This design was run with a modified .lib file in place of the original IHP SG13G2 PDK's. Gate delays, capacitances and power were changed (see the excerpt below), so these are not the results of the original IHP SG13G2. The PDK's .lef, .gds and wire RC files are unchanged.

$ cat config.mk
export PLATFORM = ihp-sg13g2
export DESIGN_NAME = sad_sched
export DESIGN_NICKNAME = d
export VERILOG_FILES = /design/src/rtl/sad_sched.sv
export SDC_FILE = /design/constraint.sdc
export NUM_CORES = 1
export LEC_CHECK = 0
export BUFFER_PORTS_ARGS = -buffer_cell sg13g2_buf_4
export CORE_MARGIN = 22
export CORE_UTILIZATION = 35
export DETAILED_ROUTE_END_ITERATION = 10
export LIB_FILES = /design/modified/sg13g2_stdcell_typ_1p20V_25C.lib
export PLACE_DENSITY = 0.63
export SYNTH_ARGS = -nofsm -noshare
export SYNTH_HDL_FRONTEND = slang
export SYNTH_SLANG_ARGS = --single-unit
$ cat constraint.sdc
create_clock -name clk_i -period 1.1 [get_ports clk_i]
set_input_delay 0.11 -clock clk_i [delete_from_list [all_inputs] [get_ports clk_i]]
set_output_delay 0.11 -clock clk_i [all_outputs]
set_load 0.03 [all_outputs]
$ cat src/rtl/sad_sched.sv
// Round-robin scheduler sharing one SAD engine among N_REQ requesters.
// Handles the engine enable/busy handshake, result capture and watchdog abort.
module sad_sched #(
  parameter int N_REQ   = 4,
  parameter int OFS_W   = 8,
  parameter int SAD_W   = 16,
  parameter int TIMEOUT = 1023
) (
  input  logic                   clk_i,
  input  logic                   rstn_i,
  input  logic [N_REQ-1:0]       req_i,
  input  logic [N_REQ*OFS_W-1:0] ofs_i,
  output logic [N_REQ-1:0]       gnt_o,
  output logic [N_REQ-1:0]       done_o,
  output logic                   err_o,
  output logic [SAD_W-1:0]       sad_o,
  output logic                   busy_o,
  output logic                   sad_enb_o,
  output logic [OFS_W-1:0]       sad_ofs_o,
  input  logic                   sad_busy_i,
  input  logic [SAD_W-1:0]       sad_i
);

  localparam int          IW = (N_REQ > 1) ? $clog2(N_REQ) : 1;
  localparam int          TW = $clog2(TIMEOUT + 1);
  localparam int unsigned NR = N_REQ;

  typedef enum logic [1:0] {IDLE, START, RUN, SETTLE} state_e;

  state_e             state_q, state_d;
  logic [N_REQ-1:0]   gnt_q, gnt_d, done_q, done_d;
  logic               err_q, err_d, busy_q, busy_d, enb_q, enb_d;
  logic [SAD_W-1:0]   sad_q, sad_d;
  logic [OFS_W-1:0]   ofs_q, ofs_d;
  logic [TW-1:0]      timer_q, timer_d;
  logic [IW-1:0]      last_q, last_d, cur_q, cur_d;

  logic [N_REQ-1:0]   elig;
  logic               win_vld;
  logic [IW-1:0]      win_idx, scan_idx;
  logic [OFS_W-1:0]   ofs_arr [N_REQ];

  for (genvar g = 0; g < N_REQ; g++) begin : g_ofs
    assign ofs_arr[g] = ofs_i[g*OFS_W +: OFS_W];
  end

  // A requester's own done cycle must not re-arm it, so done_q masks req_i.
  always_comb begin
    elig     = req_i & ~done_q;
    win_vld  = 1'b0;
    win_idx  = '0;
    scan_idx = '0;
    for (int unsigned i = 0; i < NR; i++) begin
      scan_idx = IW'((32'(last_q) + i + 32'd1) % NR);
      if (!win_vld && elig[scan_idx]) begin
        win_vld = 1'b1;
        win_idx = scan_idx;
      end
    end
  end

  always_comb begin
    state_d = state_q;
    gnt_d   = gnt_q;
    done_d  = '0;
    err_d   = 1'b0;
    busy_d  = busy_q;
    enb_d   = enb_q;
    sad_d   = sad_q;
    ofs_d   = ofs_q;
    timer_d = timer_q;
    last_d  = last_q;
    cur_d   = cur_q;
    case (state_q)
      IDLE: begin
        if (win_vld && !sad_busy_i) begin
          gnt_d          = '0;
          gnt_d[win_idx] = 1'b1;
          ofs_d          = ofs_arr[win_idx];
          enb_d          = 1'b1;
          busy_d         = 1'b1;
          timer_d        = '0;
          cur_d          = win_idx;
          state_d        = START;
        end
      end
      START, RUN: begin
        timer_d = timer_q + 1'b1;
        // Watchdog wins over any busy edge seen in the same cycle.
        if (timer_q == TW'(TIMEOUT)) begin
          enb_d   = 1'b0;
          sad_d   = '1;
          done_d  = gnt_q;
          err_d   = 1'b1;
          gnt_d   = '0;
          busy_d  = 1'b0;
          last_d  = cur_q;
          timer_d = '0;
          state_d = IDLE;
        end else if (state_q == START) begin
          if (sad_busy_i) begin
            enb_d   = 1'b0;
            state_d = RUN;
          end
        end else if (!sad_busy_i) begin
          state_d = SETTLE;
        end
      end
      SETTLE: begin
        sad_d   = sad_i;
        done_d  = gnt_q;
        gnt_d   = '0;
        busy_d  = 1'b0;
        last_d  = cur_q;
        state_d = IDLE;
      end
      default: state_d = IDLE;
    endcase
  end

  always_ff @(posedge clk_i or negedge rstn_i) begin
    if (!rstn_i) begin
      state_q <= IDLE;
      gnt_q   <= '0;
      done_q  <= '0;
      err_q   <= 1'b0;
      busy_q  <= 1'b0;
      enb_q   <= 1'b0;
      sad_q   <= '0;
      ofs_q   <= '0;
      timer_q <= '0;
      last_q  <= IW'(N_REQ - 1);
      cur_q   <= '0;
    end else begin
      state_q <= state_d;
      gnt_q   <= gnt_d;
      done_q  <= done_d;
      err_q   <= err_d;
      busy_q  <= busy_d;
      enb_q   <= enb_d;
      sad_q   <= sad_d;
      ofs_q   <= ofs_d;
      timer_q <= timer_d;
      last_q  <= last_d;
      cur_q   <= cur_d;
    end
  end

  assign gnt_o     = gnt_q;
  assign done_o    = done_q;
  assign err_o     = err_q;
  assign sad_o     = sad_q;
  assign busy_o    = busy_q;
  assign sad_enb_o = enb_q;
  assign sad_ofs_o = ofs_q;

endmodule

$ cat ihp-sg13g2_excerpts/config.mk
# Excerpt of ihp-sg13g2/config.mk
# A value set with ?= is a default, which the design's own settings replace.
export DONT_USE_CELLS += \
sg13g2_lgcp_1 \
sg13g2_sighold \
sg13g2_slgcp_1 \
sg13g2_dfrbp_2
export MIN_ROUTING_LAYER    ?= Metal2
export MAX_ROUTING_LAYER    ?= Metal5
$ cat ihp-sg13g2_excerpts/tech.lef
# Excerpt of ihp-sg13g2/lef/sg13g2_tech.lef
LAYER Metal2
  TYPE ROUTING ;
  DIRECTION VERTICAL ;
  PITCH 0.48 ;
  WIDTH 0.20 ;
END Metal2
LAYER Metal3
  TYPE ROUTING ;
  DIRECTION HORIZONTAL ;
  PITCH 0.42 ;
  WIDTH 0.20 ;
END Metal3
LAYER Metal4
  TYPE ROUTING ;
  DIRECTION VERTICAL ;
  PITCH 0.48 ;
  WIDTH 0.20 ;
END Metal4
LAYER Metal5
  TYPE ROUTING ;
  DIRECTION HORIZONTAL ;
  PITCH 0.42 ;
  WIDTH 0.20 ;
END Metal5
# Excerpt of ihp-sg13g2/lef/sg13g2_stdcell.lef
SITE CoreSite
  CLASS CORE ;
  SIZE 0.48 BY 3.78 ;
END CoreSite
$ cat ihp-sg13g2_excerpts/setRC.tcl
# Excerpt of ihp-sg13g2/setRC.tcl
# kohm/um and pF/um, for estimates until the routed wires are extracted.
set_layer_rc -layer Metal2 -resistance 2.53519E-03 -capacitance 1.69121E-04
set_layer_rc -layer Metal3 -resistance 1.54329E-03 -capacitance 1.82832E-04
set_layer_rc -layer Metal4 -resistance 6.31424E-04 -capacitance 1.66454E-04
set_layer_rc -layer Metal5 -resistance 6.84051E-04 -capacitance 8.57431E-05
set_wire_rc -signal -resistance 2.07259E-03 -capacitance 1.73072E-04
set_wire_rc -clock -resistance 2.48603E-03 -capacitance 1.44812E-04
$ cat ihp-sg13g2_excerpts/modified/cells.lib
/* modified .lib (not the original values) */
/* Excerpt of the modified library that the flow read. It holds, for a selection of cell families,
   the type with the most instances after synthesis of the first run. Some cells of the worst setup
   path after synthesis of the first run are included. Some of that path's arcs have their delay
   table, with only the index points near the path's slews and loads. Of an arc's conditions, only
   those that set its delay on the path are kept. The other tables are samples, cut to their first
   index points. Everything else is left out. */
/* /design/modified/sg13g2_stdcell_typ_1p20V_25C.lib (modified) */
library (sg13g2_stdcell_typ_1p20V_25C) {
  delay_model : table_lookup;
  capacitive_load_unit (1,pf);
  leakage_power_unit : "1pW";
  time_unit : "1ns";
  voltage_unit : "1V";
  nom_voltage : 1.2;
  power_lut_template (POWER_7x7ds1) {
    variable_1 : input_transition_time;
    variable_2 : total_output_net_capacitance;
  }
  lu_table_template (TIMING_DELAY_7x7ds1) {
    variable_1 : input_net_transition;
    variable_2 : total_output_net_capacitance;
  }
  power_lut_template (passive_POWER_7x1ds1) {
    variable_1 : input_transition_time;
  }
  cell (sg13g2_a21oi_1) {
    area : 9.072;
    cell_leakage_power : 84.713;
    pin (Y) {
      direction : "output";
      function : "!((A1*A2)+B1)";
      timing () {
        related_pin : "A1";
        timing_sense : negative_unate;
        timing_type : combinational;
        cell_rise (TIMING_DELAY_7x7ds1) {
          index_1 ("0.0186, 0.0966, 0.174");
          index_2 ("0.001, 0.0234");
          values ( \
            "0.0262697, 0.100074", \
            "0.0406828, 0.118251", \
            "0.0485725, 0.133533" \
          );
        }
      }
      internal_power () {
        related_pin : "B1";
        rise_power (POWER_7x7ds1) {
          index_1 ("0.0186, 0.0966");
          index_2 ("0.001, 0.0234");
          values ( \
            "0.00182997, 0.00219508", \
            "0.00178146, 0.00199201" \
          );
        }
      }
    }
    pin (A1) {
      direction : "input";
      capacitance : 0.002381;
      rise_capacitance : 0.00235888;
      fall_capacitance : 0.00240312;
    }
    pin (A2) {
      direction : "input";
      capacitance : 0.0024091;
      rise_capacitance : 0.0024457;
      fall_capacitance : 0.0023725;
    }
    pin (B1) {
      direction : "input";
      capacitance : 0.00227385;
      rise_capacitance : 0.00232955;
      fall_capacitance : 0.00221815;
    }
  }
  cell (sg13g2_and2_1) {
    area : 9.072;
    cell_leakage_power : 200.911;
    pin (X) {
      direction : "output";
      function : "(A*B)";
      timing () {
        related_pin : "A";
        timing_sense : positive_unate;
        timing_type : combinational;
        cell_rise (TIMING_DELAY_7x7ds1) {
          index_1 ("0.0186, 0.0966");
          index_2 ("0.001, 0.0234");
          values ( \
            "0.0556899, 0.113469", \
            "0.0827292, 0.141326" \
          );
        }
      }
    }
    pin (A) {
      direction : "input";
      capacitance : 0.00226288;
      rise_capacitance : 0.00226449;
      fall_capacitance : 0.00226126;
    }
    pin (B) {
      direction : "input";
      capacitance : 0.00225715;
      rise_capacitance : 0.00230465;
      fall_capacitance : 0.00220964;
    }
  }
  cell (sg13g2_buf_1) {
    area : 7.2576;
    cell_leakage_power : 147.825;
    pin (X) {
      direction : "output";
      function : "A";
    }
    pin (A) {
      direction : "input";
      capacitance : 0.00230866;
      rise_capacitance : 0.00233858;
      fall_capacitance : 0.00227873;
    }
  }
  cell (sg13g2_buf_2) {
    area : 9.072;
    pin (X) {
      direction : "output";
      function : "A";
      timing () {
        related_pin : "A";
        timing_sense : positive_unate;
        timing_type : combinational;
        cell_rise (TIMING_DELAY_7x7ds1) {
          index_1 ("0.0186, 0.0966");
          index_2 ("0.001, 0.0468");
          values ( \
            "0.0330803, 0.0744592", \
            "0.05517, 0.0971866" \
          );
        }
      }
    }
    pin (A) {
      direction : "input";
      capacitance : 0.00267165;
      rise_capacitance : 0.00271626;
      fall_capacitance : 0.00262703;
    }
  }
  cell (sg13g2_dfrbpq_1) {
    area : 48.9888;
    cell_leakage_power : 464.57;
    pin (Q) {
      direction : "output";
      function : "IQ";
      timing () {
        related_pin : "CLK";
        timing_sense : non_unate;
        timing_type : rising_edge;
        cell_fall (TIMING_DELAY_7x7ds1) {
          index_1 ("0.0186, 0.0966");
          index_2 ("0.001, 0.0234, 0.039");
          values ( \
            "0.111085, 0.150565, 0.175486", \
            "0.138164, 0.177734, 0.202754" \
          );
        }
      }
    }
    pin (CLK) {
      direction : "input";
      capacitance : 0.00207726;
      rise_capacitance : 0.00222701;
      fall_capacitance : 0.00190255;
      internal_power () {
        rise_power (passive_POWER_7x1ds1) {
          index_1 ("0.0186, 0.0966");
          values ( \
            "0.0104945, 0.0101275" \
          );
        }
      }
    }
    pin (D) {
      direction : "input";
      capacitance : 0.00106471;
      rise_capacitance : 0.00105715;
      fall_capacitance : 0.00107229;
    }
    pin (RESET_B) {
      direction : "input";
      capacitance : 0.00381499;
      rise_capacitance : 0.00382244;
      fall_capacitance : 0.00380879;
    }
    ff (IQ,IQN) {
      clear : "RESET_B'";
      clocked_on : "CLK";
      next_state : "D";
    }
  }
  cell (sg13g2_inv_1) {
    area : 5.4432;
    cell_leakage_power : 52.9227;
    pin (Y) {
      direction : "output";
      function : "!(A)";
      timing () {
        related_pin : "A";
        timing_sense : negative_unate;
        timing_type : combinational;
        cell_rise (TIMING_DELAY_7x7ds1) {
          index_1 ("0.0186, 0.0966");
          index_2 ("0.001, 0.0234, 0.039");
          values ( \
            "0.0146009, 0.0602768, 0.0909773", \
            "0.0282817, 0.0904391, 0.122363" \
          );
        }
      }
    }
    pin (A) {
      direction : "input";
      capacitance : 0.00260938;
      rise_capacitance : 0.00265647;
      fall_capacitance : 0.0025623;
    }
  }
  cell (sg13g2_mux2_1) {
    area : 18.144;
    cell_leakage_power : 293.143;
    pin (X) {
      direction : "output";
      function : "(!S*A0)+(S*A1)";
    }
    pin (A0) {
      direction : "input";
      capacitance : 0.00197419;
      rise_capacitance : 0.00200434;
      fall_capacitance : 0.00194404;
    }
    pin (A1) {
      direction : "input";
      capacitance : 0.00204807;
      rise_capacitance : 0.0020781;
      fall_capacitance : 0.00201805;
    }
    pin (S) {
      direction : "input";
      capacitance : 0.00358572;
      rise_capacitance : 0.00361858;
      fall_capacitance : 0.00355286;
    }
  }
  cell (sg13g2_mux4_1) {
    area : 38.1024;
    pin (X) {
      direction : "output";
      function : "(A0*(!S0*!S1))+(A1*(S0*!S1))+(A2*(!S0*S1))+(A3*(S0*S1))";
      timing () {
        related_pin : "S0";
        timing_sense : negative_unate;
        timing_type : combinational;
        when : "(A2 * !A3 * S1)";
        cell_fall (TIMING_DELAY_7x7ds1) {
          index_1 ("0.0186, 0.0966, 0.174");
          index_2 ("0.001, 0.0234");
          values ( \
            "0.116901, 0.165467", \
            "0.140657, 0.189139", \
            "0.155811, 0.20424" \
          );
        }
      }
    }
    pin (A0) {
      direction : "input";
      capacitance : 0.0019755;
      rise_capacitance : 0.00200637;
      fall_capacitance : 0.00194463;
    }
    pin (A1) {
      direction : "input";
      capacitance : 0.00195942;
      rise_capacitance : 0.00198839;
      fall_capacitance : 0.00193045;
    }
    pin (A2) {
      direction : "input";
      capacitance : 0.00197455;
      rise_capacitance : 0.00200419;
      fall_capacitance : 0.0019449;
    }
    pin (A3) {
      direction : "input";
      capacitance : 0.0020184;
      rise_capacitance : 0.00204721;
      fall_capacitance : 0.00198958;
    }
    pin (S0) {
      direction : "input";
      capacitance : 0.00585663;
      rise_capacitance : 0.00697977;
      fall_capacitance : 0.0047335;
    }
    pin (S1) {
      direction : "input";
      capacitance : 0.00356282;
      rise_capacitance : 0.00360204;
      fall_capacitance : 0.00352359;
    }
  }
  cell (sg13g2_nand2_1) {
    area : 7.2576;
    cell_leakage_power : 61.7467;
    pin (Y) {
      direction : "output";
      function : "!(A*B)";
      timing () {
        related_pin : "B";
        timing_sense : negative_unate;
        timing_type : combinational;
        cell_rise (TIMING_DELAY_7x7ds1) {
          index_1 ("0.0186, 0.0966");
          index_2 ("0.001, 0.0234");
          values ( \
            "0.0169466, 0.0577517", \
            "0.0334314, 0.0854227" \
          );
        }
      }
    }
    pin (A) {
      direction : "input";
      capacitance : 0.00239532;
      rise_capacitance : 0.00242994;
      fall_capacitance : 0.0023607;
    }
    pin (B) {
      direction : "input";
      capacitance : 0.00247184;
      rise_capacitance : 0.0025697;
      fall_capacitance : 0.00237397;
    }
  }
  cell (sg13g2_nor2_1) {
    area : 7.2576;
    cell_leakage_power : 113.605;
    pin (Y) {
      direction : "output";
      function : "!(A+B)";
      timing () {
        related_pin : "A";
        timing_sense : negative_unate;
        timing_type : combinational;
        cell_fall (TIMING_DELAY_7x7ds1) {
          index_1 ("0.0186, 0.0966");
          index_2 ("0.001, 0.0234");
          values ( \
            "0.0196147, 0.0597944", \
            "0.0401206, 0.0961327" \
          );
        }
      }
    }
    pin (A) {
      direction : "input";
      capacitance : 0.00285824;
      rise_capacitance : 0.00283145;
      fall_capacitance : 0.00288503;
    }
    pin (B) {
      direction : "input";
      capacitance : 0.00274392;
      rise_capacitance : 0.0028132;
      fall_capacitance : 0.00267462;
    }
  }
  cell (sg13g2_o21ai_1) {
    area : 9.072;
    cell_leakage_power : 93.7136;
    pin (Y) {
      direction : "output";
      function : "!((A1+A2)*B1)";
      timing () {
        related_pin : "A1";
        timing_sense : negative_unate;
        timing_type : combinational;
        cell_rise (TIMING_DELAY_7x7ds1) {
          index_1 ("0.0186, 0.0966");
          index_2 ("0.001, 0.0234, 0.039");
          values ( \
            "0.0407733, 0.136412, 0.2019", \
            "0.0581625, 0.15618, 0.22184" \
          );
        }
      }
      internal_power () {
        related_pin : "B1";
        rise_power (POWER_7x7ds1) {
          index_1 ("0.0186, 0.0966");
          index_2 ("0.001, 0.0234, 0.039");
          values ( \
            "0.00189875, 0.00247455, 0.002466", \
            "0.0017268, 0.00220992, 0.00225361" \
          );
        }
      }
    }
    pin (A1) {
      direction : "input";
      capacitance : 0.00249495;
      rise_capacitance : 0.00256349;
      fall_capacitance : 0.0024264;
    }
    pin (A2) {
      direction : "input";
      capacitance : 0.00247204;
      rise_capacitance : 0.00261038;
      fall_capacitance : 0.00233371;
    }
    pin (B1) {
      direction : "input";
      capacitance : 0.00237513;
      rise_capacitance : 0.00244172;
      fall_capacitance : 0.00230853;
    }
  }
  cell (sg13g2_or2_1) {
    area : 9.072;
    cell_leakage_power : 121.789;
    pin (X) {
      direction : "output";
      function : "(A+B)";
      timing () {
        related_pin : "A";
        timing_sense : positive_unate;
        timing_type : combinational;
        cell_fall (TIMING_DELAY_7x7ds1) {
          index_1 ("0.0186, 0.0966");
          index_2 ("0.001, 0.0234, 0.039");
          values ( \
            "0.0871646, 0.147933, 0.1818", \
            "0.114763, 0.176305, 0.210201" \
          );
        }
      }
    }
    pin (A) {
      direction : "input";
      capacitance : 0.00244406;
      rise_capacitance : 0.00243471;
      fall_capacitance : 0.00245341;
    }
    pin (B) {
      direction : "input";
      capacitance : 0.00227415;
      rise_capacitance : 0.00232547;
      fall_capacitance : 0.00222282;
    }
  }
  cell (sg13g2_xor2_1) {
    area : 14.5152;
    cell_leakage_power : 136.765;
    pin (X) {
      direction : "output";
      function : "(A^B)";
      timing () {
        related_pin : "A";
        timing_sense : non_unate;
        timing_type : combinational;
        cell_rise (TIMING_DELAY_7x7ds1) {
          index_1 ("0.0186, 0.0966, 0.174");
          index_2 ("0.001, 0.0234, 0.039");
          values ( \
            "0.0340612, 0.110587, 0.162999", \
            "0.050657, 0.129785, 0.182368", \
            "0.060813, 0.145945, 0.198968" \
          );
        }
      }
    }
    pin (A) {
      direction : "input";
      capacitance : 0.00568782;
      rise_capacitance : 0.00575551;
      fall_capacitance : 0.00562011;
    }
    pin (B) {
      direction : "input";
      capacitance : 0.00508425;
      rise_capacitance : 0.0051646;
      fall_capacitance : 0.00500391;
    }
  }
}
Results with the modified .lib:
==> The excerpt's cells in the synthesized netlist of the first run <==
{ "synth_cell_usage": {"columns": ["cell", "count", "area_um2"], "rows": [
  ["dfrbpq_1", 51, 2498.4],
  ["o21ai_1", 27, 244.9],
  ["nor2_1", 26, 188.7],
  ["inv_1", 26, 141.5],
  ["a21oi_1", 21, 190.5],
  ["nand2_1", 20, 145.2],
  ["buf_1", 7, 50.8],
  ["mux2_1", 6, 108.9],
  ["mux4_1", 5, 190.5],
  ["or2_1", 4, 36.3],
  ["xor2_1", 2, 29.0],
  ["and2_1", 2, 18.1],
  ["buf_2", 2, 18.1],
  ["types not in the excerpt (15)", 67, 762.0],
  ["total", 266, 4623.0]
]} }

==> Slew, load and delay along the worst setup path after synthesis of the first run <==
OpenSTA, ideal clock, no wires.
{ "synth_path_start": {"path_kind": "reg2reg", "launch_clock_arrival_ns": 0.0000} }
{ "synth_arcs": {"columns": ["cell", "arc", "edge_in_out", "input_slew_ns", "load_cap_pF", "cell_delay_ns"], "rows": [
  ["dfrbpq_1", "CLK -> Q", "rise -> fall", 0.0000, 0.0345, 0.1618],
  ["nor2b_1", "A -> Y", "fall -> rise", 0.0804, 0.0101, 0.0868],
  ["nor2_1", "A -> Y", "rise -> fall", 0.0852, 0.0053, 0.0475],
  ["or2_1", "A -> X", "fall -> fall", 0.0312, 0.0095, 0.1147],
  ["nand2_1", "B -> Y", "fall -> rise", 0.0439, 0.0027, 0.0257],
  ["buf_2", "A -> X", "rise -> rise", 0.0190, 0.0408, 0.0691],
  ["mux4_1", "S0 -> X", "rise -> fall", 0.0545, 0.0020, 0.1300],
  ["mux2_1", "A1 -> X", "fall -> fall", 0.0213, 0.0011, 0.0590]
]} }
{ "synth_path_end": {"arrival_time_ns": 0.6948, "required_time_ns": 1.0156, "slack_ns": 0.3208} }

Results with the modified .lib:
==> results.tsv, run 1 <==
stage	metric	value	unit
run_status	outcome	complete, no violations	
power_and_ir_drop	irDropWorstVdd	26.2	mV
clock_tree	cts_tree	done	
sta	fin_crit_sh	88.4	%
critical_path	cp_data_arrival_time	1.01	ns
sta	drv_fanout	0	
clock_tree	clockRootBuffer	buf_4	
critical_path	cp_max_fo	8	
floorplanning	start_util	35.5	%
grt	grt_pass1_vias	2317	
sta	drv_slew	0	
logic_synthesis	synth_seq_cells	51	
grt	grt_first_pass_wirelength	15900	um
finish	area_growth	32.7	%
sta	tightest_slew	0.181	ns
sta	slew_headroom	92.8	%
logic_synthesis	syn-num-nets	321	
finish	fillers	771	
sta	max_freq	1.03	GHz
logic_synthesis	synth_seq_area_share	54.0	%
sta	hold_viol	0	
placed_design	port_buffers	89	
detailed_routing	wl_per_cell	27.2	um
sta	holdWs	0.0923	ns
clock_tree	path_clk_slew	0.03	ns
floorplanning	die_area	0.0253	mm^2
clock_tree	insertion_delay	0.13	ns
critical_path	cp_data_required_time	1.14	ns
finish	final_common_cell	buf_4	
critical_path	crit_path_start_kind	flop	
floorplanning	tapCellCount	0	
logic_synthesis	synth_warnings	1	
finish	antenna-diode-count	0	
clock_tree	cts_max_path_buffers	2	
placed_design	gp_congestion	0.544	
clock_tree	ctsHoldBuffers	0	
detailed_routing	first_pass_iters	4	
sta	rsz0062_at_grt	false	
finish	multi_input_area	0.00186	mm^2
critical_path	path_class	reg2reg	
floorplanning	fp.dieH	159	um
finish	register_area	0.00250	mm^2
placed_design	place_hpwl	8560	um
logic_synthesis	syn_area	0.00462	mm^2
detailed_routing	drt-total-wl	10400	um
power_and_ir_drop	p_per_area	1120	mW/mm^2
grt	track_usage	5.60	%
finish	finalNetCount	433	
critical_path	endpoint_kind	flop	
sta	finClkSkew	0.00294	ns
clock_tree	htree_levels	3	
job	drv_cap	0	
logic_synthesis	avgSynthCellArea	17.4	um^2
sta	finalCriticalPeriod	0.972	ns
clock_tree	cts_setup_buffers	0	
grt	grt_antenna_before_repair	0	
detailed_routing	drtAntennaViolNets	0	
finish	final_cell_mix	98 x buf_4, 51 x dfrbpq_1, 29 x buf_1	
sta	final-setup-viol-count	0	
detailed_routing	drc	0	
floorplanning	coreArea	0.0130	mm^2
floorplanning	ioPinCount	90	
finish	drive_gt1_share	28.6	%
grt	grt_max_degree	9	
sta	final.setup.tns	0	ns
detailed_routing	dr_total_vias	2189	
logic_synthesis	synthCells	266	
logic_synthesis	ys_types	28	
clock_tree	cts_buffers	9	
hold_path	hp-class	in2reg	
grt	grt_overflow_total	0	
detailed_routing	drt-vias-per-instance	5.75	
power_and_ir_drop	power.static_leakage	673	nW
detailed_routing	drt_iter0_drc	116	
floorplanning	die_w	159	um
floorplanning	placementRows	30	
clock_tree	cts_resized	0	
clock_tree	cts.sink_count	51	
-- critical path, cell delays in order, from the launching register on --
cell      delay [ns]
dfrbpq_1        0.17
nand4_1         0.16
nor4_1          0.21
a21oi_1         0.06
a21o_1          0.11
buf_1           0.06
buf_1           0.08
a21oi_1         0.05
-- power breakdown --
part,total (mW),internal (mW),switching (mW)
Combinational,2.59,1.16,1.43
Sequential,3.63,3.32,0.307
Clock,0.661,0.314,0.346
Total,6.87,4.79,2.08
-- cell families (layout without fill, tap and decap cells) --
logic type | count (synthesis) | count (layout) | share of synthesized area (%)
and+or+nand+nor | 97 | 97 | 18.2
AOI/OAI and AO/OA | 66 | 66 | 14.6
DFF | 51 | 51 | 54.0
buffers and inverters | 38 | 153 | 5.69
muxes | 11 | 11 | 6.48
xor gates and xnor gates | 3 | 3 | 0.942
-- worst paths after layout --
path                                         from                    end  slack, ns  depth (start not counted)
max                        timer_q[0]$_DFFE_PN0P_  sad_o[11]$_DFFE_PN0P_       0.13                          7
min                                      sad_i[5]   sad_o[5]$_DFFE_PN0P_       0.09                          3
max reg2reg                timer_q[0]$_DFFE_PN0P_  sad_o[11]$_DFFE_PN0P_       0.13                          7
min reg2reg                  sad_o[4]$_DFFE_PN0P_   sad_o[4]$_DFFE_PN0P_       0.19                          2
max in group asynchronous                  rstn_i   sad_o[5]$_DFFE_PN0P_       0.73                          3
min in group asynchronous                  rstn_i     busy_o$_DFFE_PN0P_       0.11                          1
-- sequential cells by signal, summed over array words and instances (netlist names) --
name	cells
sad_o	16
timer_q	10
sad_ofs_o	8
done_o	4
gnt_o	4
cur_q	2
last_q	2
state_q	2
busy_o	1
err_o	1
sad_enb_o	1
-- metal layers --
metal	wire length (um)	GRT usage, %
Metal5	0	0
Metal4	86	0
Metal3	4550	8.70
Metal2	5740	14.4
-- cells in the mapped netlist --
cell type	count	area, um^2
nand2_1	20	145
mux4_1	5	191
a21oi_1	21	191
o21ai_1	27	245
nor3_2	1	16.3
nor2_1	26	189
nor2b_1	5	45.4
nand3_1	13	118
nor4_1	2	21.8
nor2_2	4	43.5
and4_1	1	14.5
nand2b_1	7	63.5
a21oi_2	6	87.1
a221oi_1	3	43.5
dfrbpq_1	51	2500
inv_1	26	142
buf_4	2	29.0
buf_2	2	18.1
buf_1	7	50.8
or2_1	4	36.3
xor2_1	2	29.0
a22oi_1	2	21.7
a21o_1	7	88.9
mux2_1	6	109
buf_8	1	23.6
nand4_1	12	131
xnor2_1	1	14.5
and2_1	2	18.1
-- final cells by class --
| cell class | count | share of cell area (%) |
|---|---|---|
| clock buffer | 14 | 2.72 |
| inverter | 26 | 2.31 |
| multi-input combinational | 177 | 30.3 |
| sequential | 51 | 40.7 |
| timing repair buffer | 113 | 23.9 |
-- metrics by stage --
step / instances / util (%) / power (mW) / setup slack [ns] / instance area, um^2
after global routing: 381 / 47.2 / 7.25 / 0.0473 / 6130
after floorplan: 266 / - / 5.17 / 0.321 / 4620
after detailed placement: 367 / 45.9 / 6.27 / 0.127 / 5970
after global placement: 367 / 45.9 / 6.20 / 0.198 / 5970
final: 381 / 47.2 / 6.87 / 0.128 / 6130
after CTS: 381 / 47.2 / 6.95 / 0.116 / 6130
No activity file was read; power rests on OpenSTA's default activity.
==> run 2: changes to the inputs <==
Settings changed: CORE_UTILIZATION 35 to 40, PLACE_DENSITY 0.63 to 0.7, SETUP_SLACK_MARGIN set to 0.4.
Results with the modified .lib:
==> results.tsv, run 2 (same netlist as run 1, synthesis figures left out) <==
stage	metric	value	unit	change
run_status	outcome	complete, no violations		
critical_path	cp_data_arrival_time	0.79	ns	-0.22 ns
critical_path	r2r_cells	10		+3
clock_tree	htree_levels	3		unchanged
floorplanning	die_w	152	um	-4.7%
finish	finalNetCount	481		+11%
floorplanning	fp.dieH	152	um	-4.7%
critical_path	cp_max_fo	3		-5
floorplanning	die_area	0.0230	mm^2	-9.1%
finish	drive_gt1_share	40.4	%	+12 points
detailed_routing	drt-total-wl	11100	um	+7.2%
sta	rsz0062_at_grt	true		
grt	grt_first_pass_wirelength	16800	um	+5.7%
clock_tree	cts_buffers	9		unchanged
detailed_routing	metal4_length	157	um	+83%
sta	finalCriticalPeriod	0.743	ns	-0.229 ns
floorplanning	start_util	40.8	%	+5.3 points
finish	area_growth	48.4	%	
floorplanning	tapCellCount	0		unchanged
sta	drv_fanout	0		unchanged
sta	tightest_slew	0.209	ns	+0.0275 ns
detailed_routing	highest_layer	Metal4		
detailed_routing	drt-vias-per-instance	5.54		-3.5%
finish	final_common_cell	buf_4		
hold_path	hp-class	in2reg		
sta	final-setup-viol-count	0		unchanged
detailed_routing	drtAntennaViolNets	0		unchanged
finish	largest_reg_flops	16		unchanged
power_and_ir_drop	p_total	7.47	mW	+8.6%
sta	slew_headroom	91.7	%	-1.1 points
detailed_routing	metal2_length	6230	um	+8.6%
power_and_ir_drop	power.static_leakage	461	nW	-31%
sta	final.setup.tns	0	ns	unchanged
sta	finClkSkew	0.00383	ns	+0.000894 ns
detailed_routing	drt_iter0_drc	79		-32%
hold_path	hold_path_depth	3		unchanged
sta	drv_slew	0		unchanged
placed_design	port_buffers	89		unchanged
sta	fin_crit_sh	67.6	%	-21 points
sta	timing.final.ws_setup	0.357	ns	+0.229 ns
clock_tree	insertion_delay	0.13	ns	about the same
finish	fillers	600		-22%
clock_tree	path_clk_slew	0.03	ns	about the same
job	drv_cap	0		unchanged
finish	post-route-util	60.6	%	+13 points
clock_tree	cts.sink_count	51		unchanged
finish	final_cell_mix	100 x buf_4, 56 x buf_1, 41 x dfrbpq_1		
finish	fin_cells	431		+13%
detailed_routing	wl_per_cell	25.8	um	-5.2%
clock_tree	clockRootBuffer	buf_4		
placed_design	postPlaceCellArea	0.00599	mm^2	+0.46%
sta	hold_viol	0		unchanged
finish	antenna-diode-count	0		unchanged
detailed_routing	first_pass_iters	4		unchanged
power_and_ir_drop	p_per_area	1090	mW/mm^2	-2.9%
sta	max_freq	1.35	GHz	+31%
detailed_routing	drc	0		unchanged
clock_tree	cts_tree	done		
grt	grt_antenna_before_repair	0		unchanged
grt	grt_pass1_vias	2451		+5.8%
critical_path	path_class	reg2reg		
floorplanning	placementRows	28		-6.7%
critical_path	crit_path_start_kind	flop		
power_and_ir_drop	irDropWorstVdd	28.7	mV	+9.8%
floorplanning	coreArea	0.0113	mm^2	-13%
placed_design	place_hpwl	8430	um	-1.5%
clock_tree	cts_max_path_buffers	2		unchanged
sta	holdWs	0.103	ns	+0.0103 ns
placed_design	placedCellCount	363		-1.1%
floorplanning	ioPinCount	90		unchanged
detailed_routing	dr_total_vias	2389		+9.1%
grt	track_usage	6.47	%	+0.88 points
grt	grt_overflow_total	0		unchanged
grt	grt_max_degree	9		unchanged
critical_path	cp_data_required_time	1.15	ns	about the same
finish	stdcell_area	0.00686	mm^2	+12%
placed_design	gp_congestion	0.553		+1.7%
detailed_routing	metal3_wirelength	4730	um	+4.0%
critical_path	endpoint_kind	flop		
placed_design	post-place-ws	0.184	ns	+0.0577 ns
==> run 2: cell count changes in the layout (fill, tap and decap cells not counted), sizes merged <==
cell / delta
buf: +50
==> run 2: worst paths after layout <==
| check | startpoint | end | slack, ns |
|---|---|---|---|
| setup / recovery | timer_q[3]$_DFFE_PN0P_ | sad_enb_o$_DFFE_PN0P_ | 0.36 |
| hold / removal | sad_i[13] | sad_o[13]$_DFFE_PN0P_ | 0.10 |
| setup reg to reg | timer_q[3]$_DFFE_PN0P_ | sad_enb_o$_DFFE_PN0P_ | 0.36 |
| hold reg to reg | cur_q[0]$_DFFE_PN0P_ | last_q[0]$_DFFE_PN1P_ | 0.18 |
| max in group asynchronous | rstn_i | sad_o[6]$_DFFE_PN0P_ | 0.69 |
| min in group asynchronous | rstn_i | sad_ofs_o[3]$_DFFE_PN0P_ | 0.12 |
==> run 2: area by class of cell <==
| cell class | count | area (um^2) | share of cell area, % |
|---|---|---|---|
| Multi-Input combinational cell | 177 | 2020 | 29.4 |
| Sequential cell | 51 | 2520 | 36.7 |
| Inverter | 26 | 142 | 2.06 |
| Clock buffer | 16 | 181 | 2.64 |
| Timing Repair Buffer | 161 | 2000 | 29.2 |
==> run 2: repair_timing <==
item                       4_1_cts  5_1_grt
gates resized for setup         38       17
setup buffers                   33       19
hold endpoints to repair         0        0
hold buffers                     0        0
setup endpoints to repair       48       50
pin swaps                       20       19
==> run 2: per-layer routing <==
metal   vias to the layer above  GRT usage [%]
Metal1                     1289              -
Metal2                     1058           17.2
Metal3                       42           9.61
Metal4                        0              0
Metal5                        -              0
==> run 2: report_power, final <==
part / total, mW / internal [mW] / switching [mW]
clock network: 0.683 / 0.333 / 0.350
registers: 3.63 / 3.34 / 0.290
logic: 3.15 / 1.52 / 1.63
==> run 2: worst max-delay path, stage by stage (launching register included) <==
cell and delay, ns:
dfrbpq_2 0.13, nand4_1 0.07, buf_2 0.05, buf_1 0.04, nor4_2 0.09, buf_1 0.06
buf_1 0.04, buf_2 0.04, or2_1 0.06, nand2_1 0.03, a21o_1 0.06
==> run 3: changes to the inputs <==
Settings changed: ABC_AREA set to 1.
Clock period 1.1 ns to 0.8 ns, I/O delays scaled along.
Results with the modified .lib:
==> results.tsv, run 3 <==
stage	metric	value	unit	change
clock_tree	htree_levels	3		unchanged
sta	rsz0062_at_grt	true		
sta	final.setup.tns	0	ns	unchanged
sta	slew_headroom	95.4	%	+3.7 points
job	drv_cap	0		unchanged
placed_design	place_hpwl	8690	um	+3.1%
sta	final-setup-viol-count	0		unchanged
logic_synthesis	syn_area	0.00475	mm^2	+2.7%
finish	area_growth	65.2	%	
logic_synthesis	synth_ff_type	dfrbpq_1		
sta	finClkSkew	0.00377	ns	-0.0000562 ns
grt	grt_first_pass_wirelength	18200	um	+8.5%
power_and_ir_drop	p_per_area	1790	mW/mm^2	+64%
clock_tree	clockRootBuffer	buf_4		
floorplanning	fp.dieH	153	um	+0.97%
power_and_ir_drop	pwr-share-seq	37.0	%	-12 points
logic_synthesis	synth_area_leader_cell	dfrbpq_1		
grt	grt_antenna_before_repair	0		unchanged
detailed_routing	drc	0		unchanged
grt	grt_max_degree	9		unchanged
logic_synthesis	synth_warnings	1		unchanged
power_and_ir_drop	switching_share	35.2	%	+4.8 points
floorplanning	die_area	0.0234	mm^2	+2.0%
power_and_ir_drop	p_comb_share	56.1	%	+14 points
logic_synthesis	avgSynthCellArea	14.2	um^2	-18%
logic_synthesis	synth_seq_cells	51		unchanged
power_and_ir_drop	p_total	14.0	mW	+88%
sta	finalCriticalPeriod	0.792	ns	+0.0488 ns
detailed_routing	metal3_wirelength	5450	um	+15%
placed_design	gp_congestion	0.588		+6.3%
placed_design	port_buffers	89		unchanged
floorplanning	ioPinCount	90		unchanged
finish	antenna-diode-count	0		unchanged
critical_path	crit_family	buffers and inverters		
sta	max_freq	1.26	GHz	-6.2%
logic_synthesis	synth_area_leaders	dfrbpq_1 53%, nand2_1 9.0%, inv_1 8.1%, nand3_1 7.3%, a21oi_1 6.1%		
floorplanning	coreArea	0.0115	mm^2	+1.3%
grt	grt_pass1_vias	2849		+16%
detailed_routing	drtAntennaViolNets	0		unchanged
clock_tree	cts_buffers	9		unchanged
power_and_ir_drop	irDropWorstVdd	41.2	mV	+44%
finish	multi_input_area	0.00199	mm^2	-1.4%
detailed_routing	drt-vias-per-instance	5.16		-6.8%
floorplanning	die_w	153	um	+0.97%
logic_synthesis	ys_types	22		-21%
detailed_routing	dr_total_vias	2747		+15%
critical_path	cp_max_fo	6		+3
sta	timing.final.ws_setup	0.00810	ns	-0.349 ns
detailed_routing	drt_iter0_drc	110		+39%
sta	drv_slew	0		unchanged
detailed_routing	first_pass_iters	4		unchanged
logic_synthesis	synth_common_cells	71 x inv_1, 59 x nand2_1, 51 x dfrbpq_1, 38 x nand3_1, 32 x a21oi_1		
finish	final_cell_mix	73 x buf_1, 67 x buf_4, 57 x inv_1		
clock_tree	cts_max_path_buffers	2		unchanged
power_and_ir_drop	power.static_leakage	401	nW	-13%
clock_tree	cts_tree	done		
grt	grt_overflow_total	0		unchanged
detailed_routing	wl_per_cell	23.1	um	-10%
grt	track_usage	6.92	%	+0.45 points
placed_design	post-place-ws	0.0124	ns	-0.172 ns
critical_path	endpoint_kind	flop		
logic_synthesis	netlist.area_leader.share	52.6	%	-1.4 points
detailed_routing	metal4_length	294	um	+87%
logic_synthesis	syn-num-nets	390		+21%
sta	fin_crit_sh	99.0	%	+31 points
power_and_ir_drop	clock_power_share	6.9	%	-2.3 points
floorplanning	placementRows	28		unchanged
critical_path	crit_path_top_delay_cell	dfrbpq_2		
power_and_ir_drop	switchingPower	4.94	mW	+120%
clock_tree	path_clk_slew	0.03	ns	about the same
critical_path	crit_path_start_kind	flop		
run_status	outcome	complete, no violations		
finish	finalNetCount	582		+21%
sta	hold_viol	0		unchanged
detailed_routing	metal2_length	6570	um	+5.5%
sta	tightest_slew	0.116	ns	-0.0932 ns
logic_synthesis	synthCells	335		+26%
finish	register_area	0.00257	mm^2	+1.9%
floorplanning	start_util	41.4	%	+0.56 points
critical_path	cp_data_required_time	0.85	ns	-0.30 ns
finish	drive_gt1_share	45.7	%	+5.3 points
floorplanning	tapCellCount	0		unchanged
finish	largest_reg_flops	16		unchanged
clock_tree	insertion_delay	0.13	ns	about the same
critical_path	cp_data_arrival_time	0.84	ns	+0.05 ns
critical_path	crit_chain	buf_2 > xnor2_1 > inv_1 > nand2_1 > a21oi_1 > nand2_2 > buf_1 > a21oi_2 > buf_2 > buf_8 > a21oi_1 > a21oi_2		
finish	fillers	577		-3.8%
sta	drv_fanout	0		unchanged
power_and_ir_drop	p_int	9.08	mW	+75%
logic_synthesis	synth_seq_area_share	52.6	%	-1.4 points
critical_path	path_class	reg2reg		
clock_tree	cts.sink_count	51		unchanged
finish	final_common_cell	buf_1		
detailed_routing	drt-total-wl	12300	um	+11%
logic_synthesis	yosysMostFrequentCell	inv_1		
hold_path	hp-class	in2reg		
critical_path	critPathBufInv	5		unchanged
critical_path	crit_path_max_incr_delay	0.15	ns	+0.02 ns
run 3: cell count changes in the layout (fill, tap and decap cells not counted), sizes merged, moves of 5 or more:
cell,before,now
a21oi,27,33
a22oi,2,16
nand2,20,62
a21o,7,2
o21ai,27,18
inv,26,73
nor2,30,20
buf,177,206
nand4,12,3
mux4,5,0
mux2,6,0
nand3,13,38
run 3: stage by stage:
stage / instances / hold slack (ns) / util [%] / instance area, um^2
global placement: 447 / 0.174 / 55.1 / 6330
finish: 532 / 0.0496 / 68.3 / 7850
detailed placement: 447 / 0.178 / 55.1 / 6330
global route: 532 / 0.0359 / 68.3 / 7850
floorplan: 335 / 0.143 / - / 4890
CTS: 505 / 0.0421 / 65.2 / 7480
run 3: power groups by stage:
| stage | clock, mW | sequential (mW) | combinational [mW] |
|---|---|---|---|
| 2_1_floorplan | 0 | 5.48 | 2.61 |
| 3_3_place_gp | 0 | 5.01 | 4.71 |
| 3_5_place_dp | 0 | 5.02 | 4.80 |
| 4_1_cts | 0.976 | 5.18 | 6.98 |
| 5_1_grt | 1.07 | 5.26 | 8.46 |
| 6_report | 0.972 | 5.18 | 7.85 |
run 3: logic make-up (layout without fill, tap and decap cells):
| logic type | Yosys count | count (layout) | share of synthesized area [%] |
|---|---|---|---|
| xor+xnor | 2 | 2 | 0.611 |
| flops | 51 | 51 | 52.6 |
| buf+inv | 82 | 279 | 10.2 |
| simple gates | 131 | 131 | 22.6 |
| compound gates | 69 | 69 | 14.0 |
run 3: cell type report:
| class | count | share of cell area (%) |
|---|---|---|
| repair buffers | 190 | 33.8 |
| inverters | 73 | 5.85 |
| flip-flops and latches | 51 | 32.7 |
| multi-input cells | 202 | 25.3 |
| clock buffers | 16 | 2.31 |
run 3: worst reg2reg max path, stage delays in order (launching register included):
cell and delay (ns):
dfrbpq_2 0.15, buf_2 0.05, xnor2_1 0.07, inv_1 0.03, nand2_1 0.04, a21oi_1 0.05, nand2_2 0.04, buf_1 0.05
a21oi_2 0.06, buf_2 0.05, buf_8 0.04, a21oi_1 0.04, a21oi_2 0.04
run 3: timing repair:
action | 4_1_cts | 5_1_grt
resized for setup | 108 | 37
endpoints found under the setup margin | 86 | 86
setup buffers | 42 | 27
hold buffers | 0 | 0
pin swaps | 27 | 24
endpoints found under the hold margin | 0 | 0
run 3: path summary, 6_finish.rpt:
| check | start | to | slack (ns) | depth (start not counted) |
|---|---|---|---|---|
| min | sad_i[0] | sad_o[0]$_DFFE_PN0P_ | 0.05 | 3 |
| max reg2reg | last_q[0]$_DFFE_PN1P_ | sad_ofs_o[6]$_DFFE_PN0P_ | 0.008 | 12 |
| min reg2reg | cur_q[1]$_DFFE_PN0P_ | last_q[1]$_DFFE_PN1P_ | 0.19 | 1 |
| max in group asynchronous | rstn_i | sad_o[13]$_DFFE_PN0P_ | 0.46 | 3 |
| max | last_q[0]$_DFFE_PN1P_ | sad_ofs_o[6]$_DFFE_PN0P_ | 0.008 | 12 |
| min in group asynchronous | rstn_i | sad_ofs_o[6]$_DFFE_PN0P_ | 0.07 | 1 |
run 3: layer usage:
| metal | global-route usage [%] | part of all wire, % | vias to the layer above |
|---|---|---|---|
| Metal5 | 0 | 0 | - |
| Metal4 | 0 | 2.4 | 0 |
| Metal3 | 11.4 | 44 | 49 |
| Metal2 | 16.9 | 53 | 1195 |
| Metal1 | - | - | 1503 |
